--- config.mk ---
export PLATFORM = ihp-sg13g2
export DESIGN_NAME = ship_placement_ctrl
export DESIGN_NICKNAME = d
export VERILOG_FILES = /design/src/rtl/ship_placement_ctrl.sv
export SDC_FILE = /design/constraint.sdc
export NUM_CORES = 1
export LEC_CHECK = 0
export ABC_AREA = 1
export BUFFER_PORTS_ARGS = -buffer_cell sg13g2_buf_1
export CAP_MARGIN = 5
export CORE_UTILIZATION = 58
export CTS_BUF_LIST = sg13g2_buf_8
export DETAILED_ROUTE_END_ITERATION = 10
export MAX_ROUTING_LAYER = Metal4
export PLACE_DENSITY = 0.89
export SETUP_SLACK_MARGIN = 0.1
export SYNTH_ARGS = -nofsm -noshare
export SYNTH_HDL_FRONTEND = slang
export SYNTH_SLANG_ARGS = --single-unit
--- constraint.sdc ---
create_clock -name clk -period 2.4 [get_ports clk]
set_clock_uncertainty 0.1 [all_clocks]
set_input_delay 0 -clock clk [delete_from_list [all_inputs] [get_ports clk]]
set_output_delay 0 -clock clk [all_outputs]
set_load 0.02 [all_outputs]
--- src/rtl/ship_placement_ctrl.sv ---
// Ship-placement phase sequencer: owns the cursor, validates requested ships
// against bounds and occupancy, writes them cell-by-cell and counts them.
module ship_placement_ctrl #(
  parameter int unsigned BOARD_N   = 8,
  parameter int unsigned MAX_SHIPS = 5,
  parameter int unsigned MAX_LEN   = 5
) (
  input  logic                         clk,
  input  logic                         rst,
  input  logic                         placing_ships,
  input  logic [2:0]                   amount_of_ships,
  input  logic                         move_up,
  input  logic                         move_down,
  input  logic                         move_left,
  input  logic                         move_right,
  input  logic                         orient,
  input  logic                         player_place_ship,
  output logic [2:0]                   i_actual,
  output logic [2:0]                   j_actual,
  output logic [2:0]                   ships_placed,
  output logic [2:0]                   cur_len,
  output logic [BOARD_N*BOARD_N-1:0]   occupancy,
  output logic                         busy,
  output logic                         place_error,
  output logic                         finished_placing
);

  localparam int unsigned OCC_W = BOARD_N * BOARD_N;
  localparam int unsigned IDX_W = $clog2(OCC_W);
  localparam int unsigned LIM   = BOARD_N - 1;
  localparam int unsigned BTN_W = 6;

  typedef enum logic [2:0] {
    S_IDLE   = 3'd0,
    S_SELECT = 3'd1,
    S_CHECK  = 3'd2,
    S_WRITE  = 3'd3,
    S_DONE   = 3'd4
  } state_t;

  state_t             r_state, w_state_n;
  logic [BTN_W-1:0]   r_btn_q;
  logic [2:0]         r_i, r_j, r_ai, r_aj, r_k, r_target, r_ships, r_len;
  logic               r_orient, r_busy, r_err, r_fin;
  logic [OCC_W-1:0]   r_occ;

  logic [2:0]         w_i_n, w_j_n, w_ai_n, w_aj_n, w_k_n, w_target_n, w_ships_n, w_len_n;
  logic               w_orient_n, w_busy_n, w_err_n, w_fin_n;
  logic [OCC_W-1:0]   w_occ_n;

  logic [BTN_W-1:0]   w_btn, w_edge;
  logic [3:0]         w_ci, w_cj;
  logic [IDX_W-1:0]   w_idx;
  logic               w_oob, w_hit, w_last;
  logic [2:0]         w_tgt;

  // Length of ship n: max(MAX_LEN - n, 1)
  function automatic logic [2:0] len_of(input logic [2:0] n);
    int unsigned nn;
    nn = 32'(n);
    return (MAX_LEN > nn) ? 3'(MAX_LEN - nn) : 3'd1;
  endfunction

  // Bit order: {placing, place, right, left, down, up}
  assign w_btn  = {placing_ships, player_place_ship, move_right, move_left, move_down, move_up};
  assign w_edge = w_btn & ~r_btn_q;

  assign w_tgt = (32'(amount_of_ships) > MAX_SHIPS) ? 3'(MAX_SHIPS) : amount_of_ships;

  // Current cell in 4-bit arithmetic so running off the board is visible
  assign w_ci   = {1'b0, r_ai} + (r_orient ? {1'b0, r_k} : 4'd0);
  assign w_cj   = {1'b0, r_aj} + (r_orient ? 4'd0 : {1'b0, r_k});
  assign w_oob  = (w_ci > 4'(LIM)) || (w_cj > 4'(LIM));
  assign w_idx  = IDX_W'(w_ci[2:0]) * IDX_W'(BOARD_N) + IDX_W'(w_cj[2:0]);
  assign w_hit  = w_oob ? 1'b0 : r_occ[w_idx];
  assign w_last = (r_k == (r_len - 3'd1));

  always_ff @(posedge clk or negedge rst) begin
    if (!rst) begin
      r_state  <= S_IDLE;
      r_btn_q  <= '0;
      r_i      <= '0;
      r_j      <= '0;
      r_ai     <= '0;
      r_aj     <= '0;
      r_k      <= '0;
      r_target <= '0;
      r_ships  <= '0;
      r_len    <= 3'(MAX_LEN);
      r_orient <= 1'b0;
      r_occ    <= '0;
      r_busy   <= 1'b0;
      r_err    <= 1'b0;
      r_fin    <= 1'b0;
    end else begin
      r_state  <= w_state_n;
      r_btn_q  <= w_btn;
      r_i      <= w_i_n;
      r_j      <= w_j_n;
      r_ai     <= w_ai_n;
      r_aj     <= w_aj_n;
      r_k      <= w_k_n;
      r_target <= w_target_n;
      r_ships  <= w_ships_n;
      r_len    <= w_len_n;
      r_orient <= w_orient_n;
      r_occ    <= w_occ_n;
      r_busy   <= w_busy_n;
      r_err    <= w_err_n;
      r_fin    <= w_fin_n;
    end
  end

  always_comb begin
    w_state_n  = r_state;
    w_i_n      = r_i;
    w_j_n      = r_j;
    w_ai_n     = r_ai;
    w_aj_n     = r_aj;
    w_k_n      = r_k;
    w_target_n = r_target;
    w_ships_n  = r_ships;
    w_len_n    = r_len;
    w_orient_n = r_orient;
    w_occ_n    = r_occ;
    w_err_n    = 1'b0;

    case (r_state)
      S_IDLE: begin
        if (w_edge[5]) begin
          w_occ_n    = '0;
          w_ships_n  = '0;
          w_i_n      = '0;
          w_j_n      = '0;
          w_k_n      = '0;
          w_len_n    = len_of(3'd0);
          w_target_n = w_tgt;
          w_state_n  = (w_tgt == 3'd0) ? S_DONE : S_SELECT;
        end
      end
      S_SELECT: begin
        // Place beats any move in the same cycle; moves are prioritised up>down>left>right
        if (!placing_ships) begin
          w_state_n = S_IDLE;
        end else if (w_edge[4]) begin
          w_ai_n     = r_i;
          w_aj_n     = r_j;
          w_orient_n = orient;
          w_k_n      = '0;
          w_state_n  = S_CHECK;
        end else if (w_edge[0]) begin
          if (r_i != 3'd0) w_i_n = r_i - 3'd1;
        end else if (w_edge[1]) begin
          if (r_i != 3'(LIM)) w_i_n = r_i + 3'd1;
        end else if (w_edge[2]) begin
          if (r_j != 3'd0) w_j_n = r_j - 3'd1;
        end else if (w_edge[3]) begin
          if (r_j != 3'(LIM)) w_j_n = r_j + 3'd1;
        end
      end
      S_CHECK: begin
        if (!placing_ships) begin
          w_state_n = S_IDLE;
        end else if (w_oob || w_hit) begin
          w_err_n   = 1'b1;
          w_state_n = S_SELECT;
        end else if (w_last) begin
          w_k_n     = '0;
          w_state_n = S_WRITE;
        end else begin
          w_k_n = r_k + 3'd1;
        end
      end
      S_WRITE: begin
        if (!placing_ships) begin
          w_state_n = S_IDLE;
        end else begin
          w_occ_n[w_idx] = 1'b1;
          if (w_last) begin
            w_k_n     = '0;
            w_ships_n = r_ships + 3'd1;
            w_len_n   = len_of(r_ships + 3'd1);
            w_state_n = ((r_ships + 3'd1) == r_target) ? S_DONE : S_SELECT;
          end else begin
            w_k_n = r_k + 3'd1;
          end
        end
      end
      S_DONE: begin
        if (!placing_ships) w_state_n = S_IDLE;
      end
      default: w_state_n = S_IDLE;
    endcase

    w_busy_n = (w_state_n == S_CHECK) || (w_state_n == S_WRITE);
    w_fin_n  = (w_state_n == S_DONE);
  end

  assign i_actual         = r_i;
  assign j_actual         = r_j;
  assign ships_placed     = r_ships;
  assign cur_len          = r_len;
  assign occupancy        = r_occ;
  assign busy             = r_busy;
  assign place_error      = r_err;
  assign finished_placing = r_fin;

endmodule

==> results of run 1 <==
## layer usage
| layer | GRT usage [%] | part of all wire [%] | up-vias |
|---|---|---|---|
| Metal3 | 15.6 | 41 | 274 |
| Metal4 | 0.753 | 7.7 | 0 |
| Metal1 | - | - | 2556 |
| Metal2 | 28.8 | 51 | 2391 |
| Metal5 | - | 0 | - |
## timing repair
item                                    CTS  global route
setup buffers                             1             1
hold endpoints to repair                 17             0
resized for setup                         0             9
endpoints found under the setup margin    1             6
pin swaps                                 0             1
hold buffers                             13             0
## worst reg2reg max path, stage delays in order, from the launching register on
cell and delay [ns]:
sg13g2_dfrbpq_2 0.24, sg13g2_inv_8 0.04, sg13g2_nand3_1 0.13, sg13g2_buf_1 0.13, sg13g2_xnor2_1 0.17, sg13g2_buf_2 0.15, sg13g2_buf_1 0.15, sg13g2_nand4_1 0.09
sg13g2_nand2_1 0.07, sg13g2_nor2_1 0.08, sg13g2_nand2_1 0.07, sg13g2_nand2_1 0.04, sg13g2_nand2_1 0.07, sg13g2_nor2b_1 0.06, sg13g2_nand3_1 0.15, sg13g2_nand2_2 0.10
sg13g2_nand2_2 0.07, sg13g2_nand2_1 0.06, sg13g2_nand2_1 0.05
## final cells by class
class	instances	area (um^2)	share of cell area, %
flip-flops and latches	99	4860	43.8
inverters	55	316	2.85
repair buffers	168	1340	12.1
clock inverters	13	70.8	0.639
clock buffers	17	401	3.62
multi-input cells	468	4100	37.0
## kinds of logic after synthesis
logic type	after synthesis
AND/OR/NAND/NOR	328
AO/OA/AOI/OAI	122
XOR/XNOR	18
flip-flops	99
buffers and inverters	85
## registers in the layout (all words and copies together), names as in the netlist
signal / cells
r_target: 3
r_aj: 3
occupancy: 64
i_actual: 3
place_error: 1
r_orient: 1
finished_placing: 1
r_state: 1
cur_len: 3
r_btn_q: 6
ships_placed: 3
r_k: 3
r_ai: 3
j_actual: 3
busy: 1
## through the flow
step,cell area (um^2),worst slack (ns),util (%)
5_1_grt,11100,0.102,69.3
6_report,11100,0.263,69.3
4_1_cts,11100,0.149,69.2
3_3_place_gp,10400,0.270,64.8
2_1_floorplan,9580,0.614,-
3_5_place_dp,10400,0.115,64.8
## power by group through the flow
stage | sequential, mW | clock [mW] | combinational, mW
floorplan | 2.73 | 0 | 0.756
global placement | 2.68 | 0 | 1.08
detailed placement | 2.69 | 0 | 1.13
CTS | 2.67 | 0.966 | 1.15
global route | 2.69 | 1.03 | 1.30
finish | 2.67 | 0.949 | 1.19
## worst max path at each step
stage / endpoint / slack (ns) / cells after the start
6_report: r_k[1] / 0.26 / 18
3_5_place_dp: r_k[1] / 0.11 / 19
2_1_floorplan: r_k[0] / 0.61 / 21
4_1_cts: r_k[1] / 0.15 / 20
3_3_place_gp: r_k[1] / 0.27 / 19
5_1_grt: r_k[0] / 0.10 / 18
## placed cells by master (no fill, tap or decap)
cell | Yosys | routed
sg13g2_a21o_1 | 1 | 1
sg13g2_a21oi_1 | 81 | 81
sg13g2_a221oi_1 | 1 | 1
sg13g2_a22oi_1 | 1 | 1
sg13g2_and2_1 | 3 | 3
sg13g2_and3_1 | 2 | 2
sg13g2_buf_1 | 18 | 151
sg13g2_buf_2 | 5 | 4
sg13g2_buf_8 | 2 | 17
sg13g2_dfrbpq_1 | 99 | 96
sg13g2_dfrbpq_2 | 0 | 3
sg13g2_dlygate4sd3_1 | 0 | 13
sg13g2_inv_1 | 53 | 65
sg13g2_inv_2 | 1 | 2
sg13g2_inv_8 | 1 | 1
sg13g2_nand2_1 | 125 | 123
sg13g2_nand2_2 | 6 | 8
sg13g2_nand2b_1 | 3 | 3
sg13g2_nand3_1 | 27 | 27
sg13g2_nand3b_1 | 4 | 4
sg13g2_nand4_1 | 28 | 28
sg13g2_nor2_1 | 99 | 99
sg13g2_nor2_2 | 9 | 9
sg13g2_nor2b_1 | 7 | 7
sg13g2_nor3_1 | 8 | 8
sg13g2_nor3_2 | 5 | 5
sg13g2_nor4_1 | 2 | 2
sg13g2_o21ai_1 | 38 | 38
sg13g2_xnor2_1 | 14 | 14
sg13g2_xor2_1 | 4 | 4
==> run summary, run 1 <==
The run finished, with violations left. The final reports fail on max-fanout violations. Grouping stages by cell kind, the critical path spends the most delay in simple AND/OR/NAND/NOR gates.

The internal power of the cells totals 3.41 mW. For this run, the total global-route usage over all layers was measured as 15.1%. The run gives 0 ns as the summed negative setup slack over all endpoints.

The setup check on the worst reg-to-reg path leaves a slack of 0.26 ns. Across the placement rows, the number of tap cells is 0. The tools report the critical path data required time as 2.41 ns. The maximum vdd drop was 0.00752 V. The total die area came out at 26700 um^2.

Counting stages on the worst path, the most repeated cell is sg13g2_nand2_1. Summed over all nets, wire length on Metal4 after detailed routing comes to 1620 um. The largest driver fanout on the critical path was 8. For the total count of max-transition violations in the final report, the log shows 0.

The leading area contributor after synthesis was sg13g2_dfrbpq_1. TritonCTS built the clock tree. The count of buffers added on input and output ports is 90. The number of antenna diodes in the final layout is 0.

After detailed routing, the number of remaining DRC violations is 0. Traced cell by cell, the critical path runs through inv_8, nand3_1, buf_1, xnor2_1, buf_2, buf_1, nand4_1, nand2_1, nor2_1, nand2_1, nand2_1, nand2_1, nor2b_1, nand3_1, nand2_2, nand2_2, nand2_1, nand2_1. The longest individual stage delay on the worst path is 0.24 ns. The dominant synthesized flop cell was sg13g2_dfrbpq_1. Setup repair after global routing left no endpoint under its margin. The min-delay analysis places its worst path in the category in -> reg. The detailed-routing iteration count for the pre-antenna-repair pass was 5.

Endpoint with the worst hold slack: r_btn_q[2]. In the routed layout, each cell is associated on average with a via count of 6.37. The tools report the startpoint of the most critical setup path as r_orient. The logs give 83.0% for the relative max-transition margin and 4.81 mW for the overall power. The tools report the number of max-fanout violations in the final report as 1. The dominant combinational cell family by area after synthesis is simple AND/OR/NAND/NOR gates.

Summing the areas of all xor and xnor instances in the mapped netlist gives 2.73% of the synthesized area. The peak clock frequency supported by timing is 468 MHz, and the initial antenna violation count is 0. The via count of the first global-routing pass was 5070; the number of hold violations in the final report was 0. Wire segments on Metal3 add up to 8580 um in the final route. For the count of maximum capacitance violations, the log shows 0. In the synthesized netlist, the number of instances is 652. The element type at the critical path end was a flip-flop.

Cells with a size suffix above 1 make up 5.98% of the layout. The post-synthesis compound-gate area fraction was 11.7%; the number of buffers on the longest clock path was 2. At the end of the flow, the number of nets in the layout was 821. Multiplexer cells account for 0% of the synthesized area.

The worst hold path depth was 2. Clock tree synthesis inserted a total of 17 buffers. Number of top-level design ports: 91. In this run the horizontal extent of the chip is 164 um. Synthesis instantiated 30 different standard cells from the library. The run gives 1.40 mW as the switching power total.

The number of nets in the synthesized netlist is 664. Switching fraction of total power: 29.1%. The origin of the worst min-delay path was move_left. The time the worst path needs with I/O delays and setup was 2.14 ns; the worst-case hold slack was 0.133 ns.

Power density over cell area: 434 nW/um^2. By instance count, the leading cell after synthesis is sg13g2_nand2_1. The placeable core area came out at 16000 um^2.

The critical register-to-register path startpoint is r_orient. The logs give 10700 um for the detailed-routing wirelength on Metal2 and 17 for the pin count of the biggest net entering global routing. The global-route congestion overflow total was 0; the total via count in the routed design was 5221. The count of synthesis-stage warnings from yosys is 1.

For the share of power burned in the clock network, the log shows 19.7%. Counting the fill cells in the layout gives 781. The logs give 362 nW for the static leakage and 55.5% for the share of power burned in registers.

In this run the vertical extent of the chip is 164 um. The combinational power share came out at 24.8%. The critical path is of the reg -> reg type. The floorplan has 33 rows. Together, buffers and inverters on the worst path number 4. Yosys attributes the largest share of cell area to sg13g2_dfrbpq_1 51%, sg13g2_nand2_1 9.5%, sg13g2_a21oi_1 7.7%, sg13g2_nor2_1 7.5%, sg13g2_o21ai_1 3.6%. The per-instance average area after synthesis is 14.7 um^2, and the basic-gate share of the synthesized area counting and, or, nand and nor cells is 28.3%. For the worst setup path, the data arrival time is 2.15 ns. For this design, the slowest cell found on the critical path is sg13g2_dfrbpq_2. The transition time at the pin with the least slew margin is 0.427 ns.

CTS placed an instance of sg13g2_buf_8 at the clock tree root. The clock reaches the later pin of the worst-skew pair after 0.23 ns. Area added between synthesis and finish: 15.7%. For the weighted congestion reported at the end of routability-driven placement, the log shows 0.674. The iteration-0 DRC count of the detailed router is 579. The cell area after technology mapping was 9580 um^2; the post-synthesis register bit count was 99. For the detailed-route wire length, the log shows 20900 um.

Dividing the detail-routed wire length by the instance count gives 25.5 um. The first global-routing pass estimated 33500 um of wire. The area share of the largest cell type after synthesis was 50.6%; the number of nets with antenna violations after detailed routing was 0.

In this run the critical register-to-register path is captured at r_k[1]. The clock transition at the registers of the reported paths works out to 0.03 ns. The category of the worst setup path launch point is a flip-flop.

Detailed placement ended at an HPWL of 16600 um. The initial utilization of the core area, before any placement, comes to 59.9%. The part of the Yosys area used for sequential elements came out at 50.6%.

By count the netlist is led by 125 x sg13g2_nand2_1, 99 x sg13g2_dfrbpq_1, 99 x sg13g2_nor2_1. The final critical path takes up 89.0% of the cycle. The count of non-filler cells in the finished layout was 820. The clock drives 99 sinks. The run gives 0 as the final count of negative-setup-slack endpoints.

The tools report the number of H-tree branching levels as 4. Including well taps, the total number of placed cells is 775. Measured in cells, the most critical reg-to-reg path has a length of 18.
(Power assumes the default switching activity.)
==> run 2, diff against run 1 <==
--- a/config.mk
+++ b/config.mk
@@ -8,11 +8,10 @@
 export ABC_AREA = 1
 export BUFFER_PORTS_ARGS = -buffer_cell sg13g2_buf_1
 export CAP_MARGIN = 5
-export CORE_UTILIZATION = 58
-export CTS_BUF_LIST = sg13g2_buf_8
+export CORE_UTILIZATION = 57
 export DETAILED_ROUTE_END_ITERATION = 10
 export MAX_ROUTING_LAYER = Metal4
-export PLACE_DENSITY = 0.89
+export PLACE_DENSITY = 0.88
 export SETUP_SLACK_MARGIN = 0.1
 export SYNTH_ARGS = -nofsm -noshare
 export SYNTH_HDL_FRONTEND = slang
==> run 2 against run 1 <==
Worst setup slack gained 0.018 ns. Combinational power is essentially flat. Core utilization fell by 0.53 points. Critical path depth rose by 2. The flow still finishes with violations (max-fanout violations). Register-to-register slack better by 0.02 ns. Worst hold slack worse by 0.11 ns. Critical endpoint is now r_k[0]. Clock power is 1% lower. Clock-buffer cell count stayed put. Sequential share of layout area is essentially flat. Maximum frequency grew 0.84%. Total power decreased by 0.12%.
==> run summary, run 2 (same netlist as run 1, synthesis figures left out) <==
The first-pass GRT wire length is 32400 um, and the total die area is 27100 um^2. TritonCTS built the clock tree. The total number of placement rows is 33. Setup repair after global routing left no endpoint under its margin.

The final-stage net count was 822; the post-detailed-placement cell area was 10400 um^2. The origin of the worst min-delay path was move_left. The ratio of final minimum period to clock period is 88.3%. VDD sags by at most 0.0118 V. The switching fraction of total power was 29.2%; the area added between synthesis and finish was 15.7%. Across every metal layer, demand over resource in global routing totals 14.4%. For this design, the slowest cell found on the critical path is sg13g2_dfrbpq_2. Type of the worst min-delay path: in -> reg. The flip-flop count of the largest register after layout works out to 64. Across the placement rows, the number of tap cells is 0. The summed negative setup slack over all endpoints is 0 ns, and the longest individual stage delay on the worst path is 0.25 ns. The combinational power share was 25.1%.

The number of buffer and inverter stages on the critical path is 4, and the fraction of final layout cells sized beyond drive strength 1 is 5.72%. Once routing completed, OpenROAD measured the worst setup slack at 0.281 ns. Sequential cells account for 55.4% of the total power. The number of H-tree branching levels is 4. For this design the ratio of total power to cell area is 433 nW/um^2.

Detailed placement finished with a half-perimeter wire length of 15800 um. The logs give 0 for the global-route congestion overflow total and 68.8% for the final cell utilization of the core. After detailed routing, the wire length on Metal2 is 10400 um. The setup slack on the worst flop-to-flop path is 0.28 ns. The first detailed-routing pass took 5 iterations. In this run, CTS created clock tree buffers numbering 17. The kind of critical path is reg -> reg. The top metal layer carrying routed signals is Metal4. At the placement stage, the worst setup path has a slack of 0.197 ns.

The critical register-to-register path startpoint was r_orient. During placement, the flow inserted port buffers numbering 90. The Metal4 layer wire length in the routed design is 1540 um, and the die outline height is 165 um. For this configuration, the core starts out at a cell density of 59.5%. The cell area after layout came out at 11100 um^2. The tools report the Metal3 wire length as 8450 um.

The library cell used most frequently in the layout, excluding fill and tap cells, is sg13g2_buf_1. For this design the total switching power over the nets is 1.40 mW. In this run the tightest slew margin relative to its limit is 80.8%. The floorplan step set the die width to 165 um. The cell seen most often among critical-path stages is sg13g2_nand2_1. The worst register-to-register path has a depth of 20. The critical path goes through inv_8, nand2_2, nor2_2, inv_1, nand2_1, xnor2_1, buf_1, buf_1, nand4_1, nand2_1, nor2_1, nand2_1, nand2_1, nand2_1, nor2_1, nand3_1, nand2_2, nand2_2, nand2_1, nand2_1.

The placeable core area was 16100 um^2; the internal power contribution was 3.40 mW. At the end of routability-driven placement, the weighted congestion stood at 0.707. The clock reaches the later pin of the worst-skew pair after 0.34 ns.

For the pin with the worst max-slew slack, the measured transition is 0.481 ns. The worst setup path is captured at a flip-flop. Leaving out fill and tap cells, the most frequent cells in the layout are 152 x sg13g2_buf_1, 124 x sg13g2_nand2_1, 99 x sg13g2_nor2_1.

The average routed wire per standard cell is 24.8 um, and the vias per cell is 6.30. The endpoint with the worst hold slack is r_btn_q[2]. During I/O placement, the number of pins put on the boundary was 91.

The via count of the first global-routing pass is 4990, and the time the worst path needs with I/O delays and setup is 2.12 ns. Entering global routing, the biggest net connects 17 pins. The number of buffers on the longest clock path was 2; the number of hold violations in the final report was 0. The largest driver fanout on the critical path is 8, and the count of placed standard cells including taps is 774.

The first routing iteration left 586 violations. The flow ran to the end, but the final reports show violations. In the routed design, unresolved DRC markers number 0.

For the initial antenna violation count, the log shows 0. CTS placed an instance of sg13g2_buf_4 at the clock tree root. The run gives 2.52 ns as the critical path data required time.

The tool flagged a number of max-cap violations equal to 0. The number of max-fanout violations in the final report is 1, and the share of power burned in the clock network is 19.5%. The checks that failed: max-fanout violations. For this design the static power due to leakage is 369 nW.

The peak clock frequency supported by timing was 472 MHz. In this run the remaining antenna-violating nets after routing total 0. The routed layout has 5174 vias.

The logs give 20400 um for the detailed-route wire length and 0 for the count of antenna diodes in the layout. The reg-to-reg endpoint was r_k[0]. CTS saw 99 sinks.

Once layout is complete, the cells apart from fillers number 821. The worst hold path was traced through 2 stages. After filler insertion, the fill cell instance count of the layout stands at 799. Setup violations remaining at the end of the flow were counted as 0. The total count of max-transition violations in the final report was 0; the worst endpoint data arrival time was 2.24 ns. Clock-pin slew was measured on the worst setup and hold paths at 0.04 ns.

Dominant delay contributor by cell family on the critical path: simple AND/OR/NAND/NOR gates. The category of the worst setup path launch point was a flip-flop.
[run 2: cell types whose count changed in the layout (fill, tap and decap cells not counted), sizes merged]
cell  previous run  this run
buf            172       173
[run 2: area by class of cell]
class,instances,area [um^2],area share [%]
clock buffer,17,392,3.54
clock inverter,13,70.8,0.639
inverter,55,314,2.83
multi-input combinational,468,4090,36.9
sequential,99,4860,43.8
timing repair buffer,169,1360,12.2
[run 2: repair_timing]
action                                 CTS  global route
setup endpoints to repair                0            23
hold buffers                            13             0
setup buffers                            0             4
endpoints found under the hold margin   20             0
gates resized for setup                  0             6
[run 2: metrics by stage]
stage	hold slack (ns)	total power, mW
after floorplan	-0.0678	3.48
after global placement	-0.00455	3.77
after detailed placement	-0.00626	3.83
after CTS	0.00324	4.77
after global routing	0.00131	5.02
final	0.0224	4.80
[run 2: power by group through the flow]
stage	Clock, mW	Combinational [mW]	Sequential [mW]
6_report	0.936	1.20	2.66
5_1_grt	1.01	1.33	2.68
4_1_cts	0.953	1.16	2.66
3_5_place_dp	0	1.14	2.69
3_3_place_gp	0	1.10	2.68
2_1_floorplan	0	0.756	2.73
[run 2: routing by layer]
metal / up-vias / global-route usage [%]
Metal1: 2554 / -
Metal2: 2365 / 27.6
Metal3: 255 / 14.8
Metal4: 0 / 0.794
Metal5: - / -
[run 2: worst max-delay path by stage]
| stage | start | end | slack [ns] | cells after the start |
|---|---|---|---|---|
| after floorplan | r_orient | r_k[0] | 0.61 | 21 |
| after global placement | r_orient | r_k[1] | 0.33 | 19 |
| after detailed placement | r_orient | r_k[0] | 0.20 | 18 |
| after CTS | r_orient | r_k[0] | 0.18 | 18 |
| after global routing | r_orient | r_k[0] | 0.11 | 20 |
| final | r_orient | r_k[0] | 0.28 | 20 |
